==> config.mk <==
export PLATFORM = ihp-sg13g2
export DESIGN_NAME = shift_reg_univ
export DESIGN_NICKNAME = d
export VERILOG_FILES = /design/src/rtl/shift_reg_univ_pkg.sv /design/src/rtl/shift_reg_univ_dff_en_bit.sv /design/src/rtl/shift_reg_univ.sv
export SDC_FILE = /design/constraint.sdc
export NUM_CORES = 1
export LEC_CHECK = 0
export ABC_CLOCK_PERIOD_IN_PS = 2300
export BUFFER_PORTS_ARGS = -buffer_cell sg13g2_buf_2
export CAP_MARGIN = 5
export CORE_MARGIN = 24
export CORE_UTILIZATION = 40
export DETAILED_ROUTE_END_ITERATION = 10
export GPL_ROUTABILITY_DRIVEN = 0
export GPL_TIMING_DRIVEN = 0
export PLACE_DENSITY = 0.73
export SETUP_SLACK_MARGIN = 0.05
export SYNTH_ARGS = -nofsm -noshare
export SYNTH_HDL_FRONTEND = slang
export SYNTH_SLANG_ARGS = --single-unit
==> constraint.sdc <==
create_clock -name clk -period 2.3 [get_ports clk]
set_input_delay 0.345 -clock clk [delete_from_list [all_inputs] [get_ports clk]]
set_output_delay 0.345 -clock clk [all_outputs]
set_load 0.01 [all_outputs]
==> src/rtl/shift_reg_univ_pkg.sv <==
// Shared encodings for the universal shift register: operation modes and
// the multi-step engine state.
package shift_reg_univ_pkg;

    localparam logic [2:0] MODE_HOLD = 3'b000;
    localparam logic [2:0] MODE_LOAD = 3'b001;
    localparam logic [2:0] MODE_SHL  = 3'b010;
    localparam logic [2:0] MODE_SHR  = 3'b011;
    localparam logic [2:0] MODE_ROL  = 3'b100;
    localparam logic [2:0] MODE_ROR  = 3'b101;

    typedef enum logic {
        ST_IDLE  = 1'b0,
        ST_SHIFT = 1'b1
    } state_t;

    // True for the four modes the multi-step engine can repeat.
    function automatic logic is_shift_mode(input logic [2:0] m);
        return (m == MODE_SHL) || (m == MODE_SHR) || (m == MODE_ROL) || (m == MODE_ROR);
    endfunction

endpackage

==> src/rtl/shift_reg_univ_dff_en_bit.sv <==
// One storage bit: async reset and sync clear both force RST_VAL,
// otherwise d is captured when en is high.
module dff_en_bit #(
    parameter logic RST_VAL = 1'b0
) (
    input  logic clk,
    input  logic reset,
    input  logic clr,
    input  logic en,
    input  logic d,
    output logic q
);

    always_ff @(posedge clk or posedge reset) begin
        if (reset)
            q <= RST_VAL;
        else if (clr)
            q <= RST_VAL;
        else if (en)
            q <= d;
    end

endmodule

==> src/rtl/shift_reg_univ.sv <==
// Universal WIDTH-bit register: load, shift, rotate, sync clear, serial I/O
// and a multi-step shift engine driven by start/amt with busy/done handshake.
module shift_reg_univ
    import shift_reg_univ_pkg::*;
#(
    parameter int              WIDTH     = 8,
    parameter logic [WIDTH-1:0] RESET_VAL = '0,
    parameter int              CNT_W     = 4
) (
    input  logic             clk,
    input  logic             reset,
    input  logic             en,
    input  logic             clr,
    input  logic [2:0]       mode,
    input  logic [WIDTH-1:0] d,
    input  logic             sin,
    input  logic [CNT_W-1:0] amt,
    input  logic             start,
    output logic [WIDTH-1:0] q,
    output logic             sout,
    output logic             busy,
    output logic             done
);

    state_t           state_reg, state_next;
    logic [CNT_W-1:0] cnt_reg, cnt_next;
    logic [2:0]       mode_reg, mode_next;
    logic             done_reg, done_next;

    logic [2:0]       op_mode;
    logic             q_en;
    logic [WIDTH-1:0] q_next;

    always_ff @(posedge clk or posedge reset) begin
        if (reset) begin
            state_reg <= ST_IDLE;
            cnt_reg   <= '0;
            mode_reg  <= MODE_HOLD;
            done_reg  <= 1'b0;
        end else begin
            state_reg <= state_next;
            cnt_reg   <= cnt_next;
            mode_reg  <= mode_next;
            done_reg  <= done_next;
        end
    end

    // Priority: clr > SHIFT step > start > single op.
    always_comb begin
        state_next = state_reg;
        cnt_next   = cnt_reg;
        mode_next  = mode_reg;
        done_next  = 1'b0;
        q_en       = 1'b0;
        op_mode    = mode;
        if (clr) begin
            state_next = ST_IDLE;
            cnt_next   = '0;
            mode_next  = MODE_HOLD;
        end else if (state_reg == ST_SHIFT) begin
            op_mode = mode_reg;
            if (en) begin
                q_en     = 1'b1;
                cnt_next = cnt_reg - 1'b1;
                if (cnt_reg == CNT_W'(1)) begin
                    state_next = ST_IDLE;
                    done_next  = 1'b1;
                end
            end
        end else if (start) begin
            if (is_shift_mode(mode) && (amt != '0)) begin
                state_next = ST_SHIFT;
                cnt_next   = amt;
                mode_next  = mode;
            end else begin
                done_next = 1'b1;
            end
        end else if (en) begin
            q_en = 1'b1;
        end
    end

    always_comb begin
        q_next = q;
        case (op_mode)
            MODE_LOAD: q_next = d;
            MODE_SHL:  q_next = {q[WIDTH-2:0], sin};
            MODE_SHR:  q_next = {sin, q[WIDTH-1:1]};
            MODE_ROL:  q_next = {q[WIDTH-2:0], q[WIDTH-1]};
            MODE_ROR:  q_next = {q[0], q[WIDTH-1:1]};
            default:   q_next = q;
        endcase
    end

    genvar gi;
    generate
        for (gi = 0; gi < WIDTH; gi++) begin : g_bit
            dff_en_bit #(
                .RST_VAL(RESET_VAL[gi])
            ) u_bit (
                .clk  (clk),
                .reset(reset),
                .clr  (clr),
                .en   (q_en),
                .d    (q_next[gi]),
                .q    (q[gi])
            );
        end
    endgenerate

    logic [2:0] sout_mode;
    assign busy      = (state_reg == ST_SHIFT);
    assign done      = done_reg;
    assign sout_mode = busy ? mode_reg : mode;
    assign sout      = ((sout_mode == MODE_SHL) || (sout_mode == MODE_ROL)) ? q[WIDTH-1] : q[0];

endmodule

After elaboration in Yosys (flattened, before gate mapping)

Index checks and enable logic that the tools add are counted.

Word-level logic and storage cells: 87
Register bits after elaboration: 17
ROM bits: 0
Memory bits (writable): 0
Input bits: 21
Bits in latches: 0
Memories kept: 0
Output and inout bits: 11

$lt $le $gt $ge: 0
Multiply operators: 0
Eq/ne operators: 14
Add/sub/neg operators: 1
Multiplexer cells: 45
Shift-type cells: 0
Reductions and logical operators: 15
Div/mod/pow operators: 0
Bitwise operators: 0

Operators by type and width:

| kind                  | number |
|---|---|
| $pmux W8 S5           | 1 |
| $mux W1               | 33 |
| $mux W4               | 5 |
| $mux W3               | 6 |
| $eq A3 B2 Y1 const B  | 5 |
| $eq A3 B3 Y1 const B  | 5 |
| $reduce_and A3 Y1     | 2 |
| $reduce_bool A2 Y1    | 3 |
| $reduce_bool A3 Y1    | 2 |
| $reduce_bool A6 Y1    | 1 |
| $eq A4 B1 Y1 const B  | 1 |
| $logic_or A1 B1 Y1    | 4 |
| $reduce_bool A4 Y1    | 1 |
| $sub A4 B1 Y4 const B | 1 |
| $eq A3 B1 Y1 const B  | 1 |
| $ne A3 B3 Y1 const B  | 1 |
| $ne A2 B2 Y1 const B  | 1 |
| $reduce_and A2 Y1     | 1 |
| $logic_and A1 B1 Y1   | 1 |

Longest topological paths before layout

Gate-level depths: netlist of the first run.

Word-level depth: 9
Gate-level depth with buffers: 7
Mapped depth without buffers: 5

By module

A second synthesis of the first run with hierarchy kept.

Cells, all modules: 162
Area, all modules: 2327.4 um2

By module, submodules not included:

| module         | area an instance (um2) | cells an instance | instances | sequential area each (um2) |
|---|---|---|---|---|
| shift_reg_univ | 1645.2                 | 122               | 1         | 440.9 |
| dff_en_bit     | 85.3                   | 5                 | 8         | 49.0 |

Worst setup path before layout of the first run

OpenSTA, ideal clock, no wires.

Path type: input to register
Start point: input port clr
End point: register g_bit[2].u_bit.q
Setup time: 0.123 ns
Data arrival time: 1.124 ns
Cell stages on the path: 7
Setup slack: 1.053 ns
Path buffers: 2
Data required time: 2.177 ns
Cell sequence: buf_2 -> nor2b_2 -> mux2_1 -> buf_4 -> mux2_1 -> o21ai_1 -> o21ai_1

Cells in the longest elaborated chain, start to end: 5
Elaborated cells between the ends (all ways): 13
Classes of those cells: eq/ne (5); mux (5); reduce/logical (3)

RTL lines:

| what                                       | RTL line                        | text |
|---|---|---|
| from (decl)                                | shift_reg_univ.sv:13            | `input logic clr,` |
| $mux W3                                    | shift_reg_univ.sv:56            | `if (clr) begin` |
| $eq A3 B3 Y1, or another cell as far along | shift_reg_univ.sv:85            | `case (op_mode)` |
| $pmux W8 S5                                | shift_reg_univ.sv:85            |  |
| $mux W1                                    | shift_reg_univ_dff_en_bit.sv:19 | `else if (en)` |
| $mux W1                                    | shift_reg_univ_dff_en_bit.sv:17 | `else if (clr)` |
| to (signal assigned)                       | shift_reg_univ_dff_en_bit.sv:16 | `q <= RST_VAL;` |
| to (signal assigned)                       | shift_reg_univ_dff_en_bit.sv:18 | `q <= RST_VAL;` |
| to (signal assigned)                       | shift_reg_univ_dff_en_bit.sv:20 | `q <= d;` |
| to (decl)                                  | shift_reg_univ_dff_en_bit.sv:11 | `output logic q` |

Parallel ways exist; a longest one is shown, timed or not. The select of a mux whose other input is x is not followed.
A chain may end at the register's enable or synchronous reset.

Worst setup path after layout of the first run

Start point: register state_reg (netlist: busy)
End point: output port sout

Cells in the longest elaborated chain, start to end: 4
Elaborated cells between the ends (all ways): 5
Classes of those cells: eq/ne (2); mux (2); reduce/logical (1)

RTL lines:

| what                                         | RTL line              | text |
|---|---|---|
| from (decl)                                  | shift_reg_univ.sv:25  | `state_t state_reg, state_next;` |
| from (signal assigned)                       | shift_reg_univ.sv:41  | `state_reg <= state_next;` |
| $mux W3 *                                    | shift_reg_univ.sv:114 | `assign sout_mode = busy ? mode_reg : mode;` |
| $eq A3 B2 Y1 or $eq A3 B3 Y1 (tied branches) | shift_reg_univ.sv:115 | `assign sout = ((sout_mode == MODE_SHL) \|\| (sout_mode == MODE_ROL)) ? q[WIDTH-1] : q[0];` |
| $logic_or A1 B1 Y1 *                         | shift_reg_univ.sv:115 |  |
| $mux W1 *                                    | shift_reg_univ.sv:115 |  |
| to (decl)                                    | shift_reg_univ.sv:20  | `output logic sout,` |

Every way passes the cells marked *; elsewhere a longest branch is shown, timed or not.

==> results of run 1 <==
==> routing by layer <==
layer	wire (microns)	track usage, %	share of wire (%)
Metal2	2410	11.7	50
Metal3	2270	7.71	47
Metal4	150	0.0644	3.1
Metal5	0	0	0
==> how the worst max path moves through the flow <==
stage,endpoint,cells after the start
global route,sout,8
global placement,cnt_reg[3],6
finish,sout,8
floorplan,g_bit[2].u_bit.q,7
CTS,sout,8
detailed placement,g_bit[2].u_bit.q,8
==> power groups by stage <==
stage | clock network [mW] | logic, mW | registers, mW
final | 0.159 | 0.145 | 0.439
after global routing | 0.182 | 0.160 | 0.441
after CTS | 0.165 | 0.146 | 0.439
after detailed placement | 0 | 0.145 | 0.444
after global placement | 0 | 0.137 | 0.443
after floorplan | 0 | 0.0991 | 0.440
==> stage by stage <==
stage / setup WS [ns] / util, % / std cells
global placement: 0.790 / 49.2 / 179
finish: 0.777 / 52.1 / 195
global route: 0.650 / 52.1 / 195
floorplan: 1.05 / - / 149
detailed placement: 0.749 / 50.3 / 187
CTS: 0.758 / 52.1 / 195
==> final cells by class <==
class                   count  area (sq um)  area share (%)
clock inverters             3          16.3           0.623
repair buffers             38           330            12.6
flip-flops and latches     17           833            31.8
clock buffers               5          72.6            2.77
inverters                   6          32.7            1.25
multi-input cells         110          1200            45.8
plain buffers              16           136            5.19
==> worst register-to-register path, stage by stage, from the launching register on <==
cell      delay, ns
dfrbpq_1       0.19
buf_4          0.12
nor2b_2        0.21
mux2_2         0.25
buf_2          0.10
buf_1          0.14
nand2b_1       0.07
o21ai_1        0.06
o21ai_1        0.10
==> cells in the final DEF, fill, tap and decap left out, drive strengths merged <==
master   n
buf     59
and2     3
nor4     3
xnor2    2
nor2b    9
o21ai   18
nand3    1
a21oi   10
mux2    14
a21o     1
a22oi    3
nor2     7
nand3b   6
nor3     7
nand2b  12
nand2    5
inv      9
dfrbpq  17
a221oi   5
or2      4
==> logic make-up after synthesis <==
| family | synth area share [%] |
|---|---|
| AND/OR/NAND/NOR | 24.4 |
| AO/OA/AOI/OAI | 17.1 |
| buffers and inverters | 7.67 |
| flip-flops | 37.8 |
| multiplexers | 11.6 |
| XOR/XNOR | 1.32 |
==> results.md, run 1 <==
- Status: completed
- Critical-path maximum fanout: 8
- Fin area: 2620 sq um
- Largest net degree at the start of global routing: 9
- Reg2Reg Depth: 8
- Worst Skew: 0.00567 ns
- Remaining global-route overflow: 0
- Setup Total Neg Slack: 0 ns
- Switching Share: 21.6%
- Root Buffer: buf_4
- Netlist cell types: 26
- CTS-repair resized insts: 0
- Hold path cells: 2
- Setup Viol. Count Final: 0
- Crit. End Element: primary output
- Synth top cells by count: o21ai_1 (18), dfrbpq_1 (17), mux2_1 (13)
- Mean post-synth cell area: 14.8 sq um
- Internal: 0.583 mW
- CTS Buffer Depth: 2
- Worst-skew pair later-pin latency: 0.19 ns
- Hold endpoint: g_bit[6].u_bit.q
- Max Slew Vio Count: 0
- Kind of cell adding the most delay to the critical path: buffers and inverters
- Final period utilization: 66.2%
- Top cells by area, synth: dfrbpq_1 (38%), mux2_1 (11%), o21ai_1 (7.4%)
- PD cells: 284 nW/um^2
- Clock Power Share: 21.4%
- Die area: 14,900 sq um
- CTS clock-pin slew for the worst setup and hold paths: 0.04 ns
- Max Fclk: 0.656 GHz
- Crit-path max cell delay: 0.19 ns
- Sw power: 0.160 mW
- Rows: 18
- Max-fanout violation count: 0
- TAP cells: 0
- Initial antenna violation count: 0
- Final net count: 215
- I/O pin count: 32
- Vias in the first global route: 1,246
- HPWL Detailed: 3860 microns
- WL final: 4830 microns
- Setup crit start kind: register
- R2r startpoint: busy
- Total CTS buffers: 5
- Synthesized cell area: 2200 sq um
- Crit-path slowest cell: dfrbpq_1
- Worst reg2reg path endpoint: g_bit[1].u_bit.q
- Pleak: 161 nW
- Unrepaired setup endpoints after global routing: no
- DIE WIDTH: 122 microns
- Post-synth top area share: 37.8%
- Biggest area consumer among synthesized cells: dfrbpq_1
- Worst-margin pin slew: 0.315 ns
- Min-delay src: g_bit[6].u_bit.q
- P&R area growth vs syn: 19.0%
- Tmin final: 1.52 ns
- CTS tree: done
- PnR Total Power: 0.743 mW
- Chip Height: 122 microns
- H-tree levels: 2
- Sequential power share: 59.0%
- Hold violation count in the final report: 0
- Via count: 1,195
- Initial Utilization: 43.8%
- 1st-iter DRT viols: 101
- ANT cells: 0
- Syn Inst Count: 149
- Crit path DAT: 1.18 ns
- Layout cell share with drive strength beyond 1: 22.6%
- Critical Path Start: busy
- First-pass GRT wire length: 7650 microns
- Syn Nets: 170
- 1st-pass router iterations: 4
- CP cell instances: buf_4 > buf_2 > buf_1 > nor3_1 > a21oi_1 > nand2_1 > o21ai_1 > buf_2
- Hold WS: 0.326 ns
- Vias/cell: 6.13
- I/O Buffers: 30
- Hold WC Path Type: reg -> reg
- Ys Warns: 1
- Worst reg-to-reg setup slack: 0.94 ns
- Most frequent cell after synthesis: o21ai_1
- Routed Antenna Nets: 0
- All-layer global routing usage: 4.75%
- CTS sink count: 17
- Hold_buf cts: 0
- Max reg flops: 8
- Most used DFF post-synth: dfrbpq_1
- Setup CP Type: reg -> out
- Register area share after synthesis: 37.8%
- Worst path required time: 1.96 ns
- Max transition margin: 87.5%
- Buffers & Inverters on Critical Path: 4
- Maximum vdd drop: 1340 uV
- Residual DRC count: 0
- Gate power share: 19.5%
- Post-CTS setup buffers: 0
- FILL cells: 306
- Synth Register Bits: 17
- Placed cell area: 2530 sq um
- Maxcap violations: 0
- Core area: 5030 sq um
- Routed len/inst: 24.8 microns
- Most frequent CP cell: buf_2
Note: power is estimated with default switching activity, not from simulation.
==> inputs of run 2 (changes only) <==
--- a/config.mk
+++ b/config.mk
@@ -5,7 +5,7 @@
 export SDC_FILE = /design/constraint.sdc
 export NUM_CORES = 1
 export LEC_CHECK = 0
-export ABC_CLOCK_PERIOD_IN_PS = 2300
+export ABC_CLOCK_PERIOD_IN_PS = 1300
 export BUFFER_PORTS_ARGS = -buffer_cell sg13g2_buf_2
 export CAP_MARGIN = 5
 export CORE_MARGIN = 24
@@ -13,7 +13,7 @@
 export DETAILED_ROUTE_END_ITERATION = 10
 export GPL_ROUTABILITY_DRIVEN = 0
 export GPL_TIMING_DRIVEN = 0
-export PLACE_DENSITY = 0.73
+export PLACE_DENSITY = 0.75
 export SETUP_SLACK_MARGIN = 0.05
 export SYNTH_ARGS = -nofsm -noshare
 export SYNTH_HDL_FRONTEND = slang
==> constraint.sdc (replaced) <==
create_clock -name clk -period 1.3 [get_ports clk]
set_input_delay 0.195 -clock clk [delete_from_list [all_inputs] [get_ports clk]]
set_output_delay 0.195 -clock clk [all_outputs]
set_load 0.01 [all_outputs]
==> run 2 against run 1 <==
Against the previous run:
- flip-flop and latch count stayed put
- total power is 84% higher
- design area is 8.0% higher
- register-to-register slack worse by 0.88 ns
- die area stayed put
- combinational power is 110% higher
- sequential share of layout area is 2.2 points lower
- hold slack worse by 0.11 ns
- via count is 4.4% higher
- critical path depth stayed put
- largest cell class unchanged
- utilization is 4.2 points higher
==> results.md, run 2 (synthesized netlist as in run 1, its figures left out) <==
- Die area: 14,900 sq um (unchanged)
- 1st-pass router iterations: 4 (unchanged)
- Pleak: 151 nW (-6.1%)
- Core area: 5030 sq um (unchanged)
- HPWL Detailed: 3880 microns (+0.56%)
- All-layer global routing usage: 4.97% (+0.22 points)
- Critical Path Start: busy
- Routed len/inst: 26.1 microns (+5.3%)
- Fin cells: 205 (+5.1%)
- CTS sink count: 17 (unchanged)
- FILL cells: 303 (-0.98%)
- Layout cell share with drive strength beyond 1: 27.8% (+5.2 points)
- H-tree levels: 2 (unchanged)
- Crit-path max cell delay: 0.20 ns (about the same)
- I/O pin count: 32 (unchanged)
- Max-fanout violation count: 0 (unchanged)
- P&R area growth vs syn: 28.6%
- Wl on Metal2: 2780 microns (+15%)
- Max Slew Vio Count: 0 (unchanged)
- Residual DRC count: 0 (unchanged)
- Most common cell after layout, fill and taps aside: buf_2
- Hold WS: 0.215 ns (-0.111 ns)
- 1st-iter DRT viols: 160 (+58%)
- Setup crit start kind: register
- CTS Buffer Depth: 2 (unchanged)
- Buffers & Inverters on Critical Path: 3 (-1)
- Metal4 Wirelength: 190 microns (+27%)
- First-pass GRT wire length: 8060 microns (+5.3%)
- TAP cells: 0 (unchanged)
- Maximum vdd drop: 7940 uV (+490%)
- Worst Skew: 0.00523 ns (-0.000435 ns)
- Chip Height: 122 microns (unchanged)
- Crit. End Element: register
- Min-delay src: clr
- Post-route worst setup slack: 0.0622 ns (-0.715 ns)
- CTS clock-pin slew for the worst setup and hold paths: 0.04 ns (about the same)
- WL Metal3: 2380 microns (+4.8%)
- PnR Total Power: 1.37 mW (+84%)
- Max Fclk: 0.808 GHz
- Root Buffer: buf_4
- Tmin final: 1.24 ns
- Max transition margin: 85.6% (-1.8 points)
- Remaining global-route overflow: 0 (unchanged)
- Most frequent cells in the layout: buf_2 (35), buf_1 (22), o21ai_1 (18)
- Max reg flops: 8 (unchanged)
- Placed Instances: 187 (unchanged)
- Setup Viol. Count Final: 0 (unchanged)
- Worst path required time: 1.37 ns (-0.59 ns)
- Kind of cell adding the most delay to the critical path: multiplexers
- ANT cells: 0 (unchanged)
- Status: completed
- Critical-path maximum fanout: 7 (-1)
- Initial Utilization: 43.8% (unchanged)
- Total CTS buffers: 5 (unchanged)
- Vias in the first global route: 1,264 (+1.4%)
- Unrepaired setup endpoints after global routing: yes
- Final net count: 225 (+4.7%)
- Vias/cell: 6.08 (-0.74%)
- Crit-path slowest cell: dfrbpq_2
- CTS tree: done
- R2r startpoint: busy
- Pre-CTS setup slack: -0.110 ns (-0.859 ns)
- Largest net degree at the start of global routing: 9 (unchanged)
- Crit path DAT: 1.31 ns (+0.13 ns)
- Rows: 18 (unchanged)
- I/O Buffers: 30 (unchanged)
- Hold violation count in the final report: 0 (unchanged)
- Initial antenna violation count: 0 (unchanged)
- Worst-skew pair later-pin latency: 0.19 ns (about the same)
- WL final: 5350 microns (+11%)
- Via count: 1,247 (+4.4%)
- Final period utilization: 95.2%
- Worst-margin pin slew: 0.361 ns (+0.0460 ns)
- Setup Total Neg Slack: 0 ns (unchanged)
- Setup CP Type: reg -> reg
- Routed Antenna Nets: 0 (unchanged)
- DIE WIDTH: 122 microns (unchanged)
- Hold WC Path Type: in -> reg
- CP cell instances: buf_8 > nor2b_2 > buf_2 > mux2_1 > buf_8 > mux2_1 > o21ai_1 > o21ai_1
- PD cells: 484 nW/um^2 (+71%)
- Maxcap violations: 0 (unchanged)
[run 2: worst paths after layout]
check,slack (ns),cells after the start,end
min reg2reg,0.33,2,g_bit[3].u_bit.q
min,0.22,3,g_bit[3].u_bit.q
max in group asynchronous,0.46,4,cnt_reg[1]
min in group asynchronous,0.27,2,g_bit[6].u_bit.q
max,0.06,8,g_bit[1].u_bit.q
max reg2reg,0.06,8,g_bit[1].u_bit.q
[run 2: worst register-to-register path: cells and delay by family, from the launching register on]
family                 cells  stage delay (ns)
AO/OA/AOI/OAI              2             0.19
buffers and inverters      3             0.30
flip-flops                 1             0.20
multiplexers               2             0.31
AND/OR/NAND/NOR            1             0.12
[run 2: repair_timing]
item                       4_1_cts  5_1_grt
resized for setup                5       13
hold buffers                     0        0
setup endpoints to repair        6        9
pin swaps                        1        6
setup buffers                    3        7
[run 2: per-stage QoR]
stage          util, %  instance area, sq um
3_3_place_gp      49.2                  2470
6_report          56.3                  2830
2_1_floorplan        -                  2200
3_5_place_dp      50.3                  2530
5_1_grt           56.3                  2830
4_1_cts           53.1                  2670
[run 2: where the power goes]
| part | switching (mW) | internal [mW] |
|---|---|---|
| Sequential | 0.0233 | 0.755 |
| Combinational | 0.144 | 0.167 |
| Clock | 0.133 | 0.148 |
[run 2: layout make-up]
class	instances	area, sq um	share of cell area [%]
clock buffer	5	72.6	2.56
buffer	16	171	6.03
inverter	6	32.7	1.15
sequential	17	838	29.6
timing repair buffer	48	484	17.1
multi-input combinational	110	1220	42.9
clock inverter	3	16.3	0.577
[run 2: per-layer routing]
layer	GRT usage (%)	part of all wire [%]
Metal2	12.8	52
Metal3	7.71	45
Metal4	0	3.6
Metal5	0	0
==> inputs of run 3 (changes only) <==
--- a/config.mk
+++ b/config.mk
@@ -5,7 +5,7 @@
 export SDC_FILE = /design/constraint.sdc
 export NUM_CORES = 1
 export LEC_CHECK = 0
-export ABC_CLOCK_PERIOD_IN_PS = 1300
+export ABC_CLOCK_PERIOD_IN_PS = 1400
 export BUFFER_PORTS_ARGS = -buffer_cell sg13g2_buf_2
 export CAP_MARGIN = 5
 export CORE_MARGIN = 24
@@ -13,7 +13,7 @@
 export DETAILED_ROUTE_END_ITERATION = 10
 export GPL_ROUTABILITY_DRIVEN = 0
 export GPL_TIMING_DRIVEN = 0
-export PLACE_DENSITY = 0.75
+export PLACE_DENSITY = 0.73
 export SETUP_SLACK_MARGIN = 0.05
 export SYNTH_ARGS = -nofsm -noshare
 export SYNTH_HDL_FRONTEND = slang
==> constraint.sdc (replaced) <==
create_clock -name clk -period 1.4 [get_ports clk]
set_input_delay 0.21 -clock clk [delete_from_list [all_inputs] [get_ports clk]]
set_output_delay 0.21 -clock clk [all_outputs]
set_load 0.01 [all_outputs]
==> run 3 against run 2 <==
Against the previous run:
- design area is 5.8% lower
- hold slack better by 0.014 ns
- final cell count is 3.9% lower
- sequential share of layout area is 1.6 points higher
- critical endpoint is now sout
- largest cell class unchanged
==> results.md, run 3 (synthesized netlist as in run 1, its figures left out) <==
- CTS sink count: 17 (unchanged)
- ANT cells: 0 (unchanged)
- Tmin final: 1.24 ns
- Maxcap violations: 0 (unchanged)
- Register area: 833 sq um (-0.65%)
- R2r startpoint: busy
- P&R area growth vs syn: 21.2%
- Max-fanout violation count: 0 (unchanged)
- Remaining global-route overflow: 0 (unchanged)
- Routed Antenna Nets: 0 (unchanged)
- Top sig layer: Metal4
- Final net count: 217 (-3.6%)
- Final period utilization: 88.4%
- DIE WIDTH: 122 microns (unchanged)
- Setup crit start kind: register
- Total CTS buffers: 5 (unchanged)
- Hold_buf cts: 0 (unchanged)
- Max transition margin: 87.3% (+1.7 points)
- Unrepaired setup endpoints after global routing: yes
- Core area: 5030 sq um (unchanged)
- WL final: 4870 microns (-9.1%)
- Most frequent cells in the layout: buf_2 (35), buf_1 (18), o21ai_1 (18)
- Metal4 Wirelength: 109 microns (-43%)
- PD cells: 462 nW/um^2 (-4.6%)
- Chip Height: 122 microns (unchanged)
- Vias/cell: 6.06 (-0.45%)
- Worst reg2reg path endpoint: g_bit[1].u_bit.q
- Worst-margin pin slew: 0.318 ns (-0.0428 ns)
- Worst reg-to-reg setup slack: 0.17 ns (+0.11 ns)
- Post-route worst setup slack: 0.163 ns (+0.101 ns)
- Initial antenna violation count: 0 (unchanged)
- 1st-pass router iterations: 4 (unchanged)
- Crit path DAT: 1.03 ns (-0.28 ns)
- Die area: 14,900 sq um (unchanged)
- CTS Buffer Depth: 2 (unchanged)
- Initial Utilization: 43.8% (unchanged)
- Multi-input logic area: 1210 sq um (-0.30%)
- Worst Skew: 0.00580 ns (+0.000570 ns)
- Setup Total Neg Slack: 0 ns (unchanged)
- FILL cells: 303 (unchanged)
- CTS tree: done
- Hold endpoint: mode_reg[2]
- Util after Layout: 53.0% (-3.2 points)
- WL Metal3: 2250 microns (-5.5%)
- HPWL Detailed: 3860 microns (-0.56%)
- Hold WC Path Type: in -> reg
- Largest net degree at the start of global routing: 9 (unchanged)
- Max Fclk: 0.808 GHz
- Status: completed
- Layout cell share with drive strength beyond 1: 24.9% (-2.9 points)
- Rows: 18 (unchanged)
- Crit. End Element: primary output
- 1st-iter DRT viols: 104 (-35%)
- I/O Buffers: 30 (unchanged)
- Min-delay src: mode[2]
- H-tree levels: 2 (unchanged)
- Pleak: 160 nW (+5.5%)
- Routed len/inst: 24.7 microns (-5.4%)
- Pre-CTS setup slack: -0.0159 ns (+0.0938 ns)
- Setup CP Type: reg -> out
- Setup Viol. Count Final: 0 (unchanged)
- Critical-path maximum fanout: 8 (+1)
- Most common cell after layout, fill and taps aside: buf_2
- Worst-skew pair later-pin latency: 0.19 ns (about the same)
- Hold violation count in the final report: 0 (unchanged)
- Wl on Metal2: 2510 microns (-9.8%)
- Hold path cells: 3 (unchanged)
- Max reg flops: 8 (unchanged)
- Root Buffer: buf_4
- First-pass GRT wire length: 7660 microns (-4.9%)
- Max Slew Vio Count: 0 (unchanged)
- Residual DRC count: 0 (unchanged)
- TAP cells: 0 (unchanged)
- Worst path required time: 1.19 ns (-0.18 ns)
- All-layer global routing usage: 4.75% (-0.22 points)
- CTS clock-pin slew for the worst setup and hold paths: 0.04 ns (about the same)
- I/O pin count: 32 (unchanged)
- Reg2Reg Depth: 8 (unchanged)
- Via count: 1,193 (-4.3%)
- Vias in the first global route: 1,244 (-1.6%)
- Maximum vdd drop: 2470 uV (-69%)
[run 3: cell types whose count changed in the layout (fill, tap and decap cells not counted)]
cell	before	now
nor2_2	1	0
buf_4	6	7
dfrbpq_1	14	17
dfrbpq_2	3	0
buf_16	1	0
buf_1	22	18
buf_8	5	1
nor2_1	6	7
[run 3: through the flow]
stage	power (mW)	instances	area, sq um	hold slack (ns)
global route	1.29	197	2670	0.229
detailed placement	0.966	187	2530	0.314
CTS	1.23	197	2640	0.223
finish	1.23	197	2670	0.229
floorplan	0.885	149	2200	0.289
global placement	0.953	179	2470	0.316
[run 3: area by class of cell]
type / instances / share of cell area [%]
Sequential cell: 17 / 31.2
Inverter: 6 / 1.22
Clock buffer: 5 / 2.72
Buffer: 16 / 5.44
Multi-Input combinational cell: 110 / 45.4
Clock inverter: 3 / 0.612
Timing Repair Buffer: 40 / 13.3
[run 3: timing repair]
| action | CTS | global route |
|---|---|---|
| pin swaps | 0 | 0 |
| endpoints found under the setup margin | 3 | 1 |
| gates resized for setup | 1 | 4 |
| setup buffers | 2 | 0 |
[run 3: routing by layer]
metal | up-vias | track usage (%)
Metal1 | 627 | -
Metal2 | 542 | 11.7
Metal3 | 24 | 7.71
Metal4 | 0 | 0.0644
Metal5 | - | 0
[run 3: worst max-delay path by stage]
stage / from / end / slack, ns
2_1_floorplan: busy / g_bit[2].u_bit.q / 0.23
6_report: busy / sout / 0.16
4_1_cts: busy / sout / 0.05
3_3_place_gp: mode[1] / cnt_reg[3] / 0.03
3_5_place_dp: clr / g_bit[2].u_bit.q / -0.02
5_1_grt: mode[1] / g_bit[4].u_bit.q / 0.05
[run 3: critical path: stages, from the launching register on]
cell and delay, ns:
dfrbpq_1 0.20, buf_8 0.09, buf_2 0.08, buf_4 0.12
nor3_2 0.05, a21oi_2 0.08, nand2_1 0.06, o21ai_1 0.04
buf_2 0.10
[run 3: power by group]
part           switching (mW)  internal, mW  total (mW)
combinational           0.121         0.126       0.247
clock                   0.127         0.138       0.265
sequential             0.0217         0.700       0.721
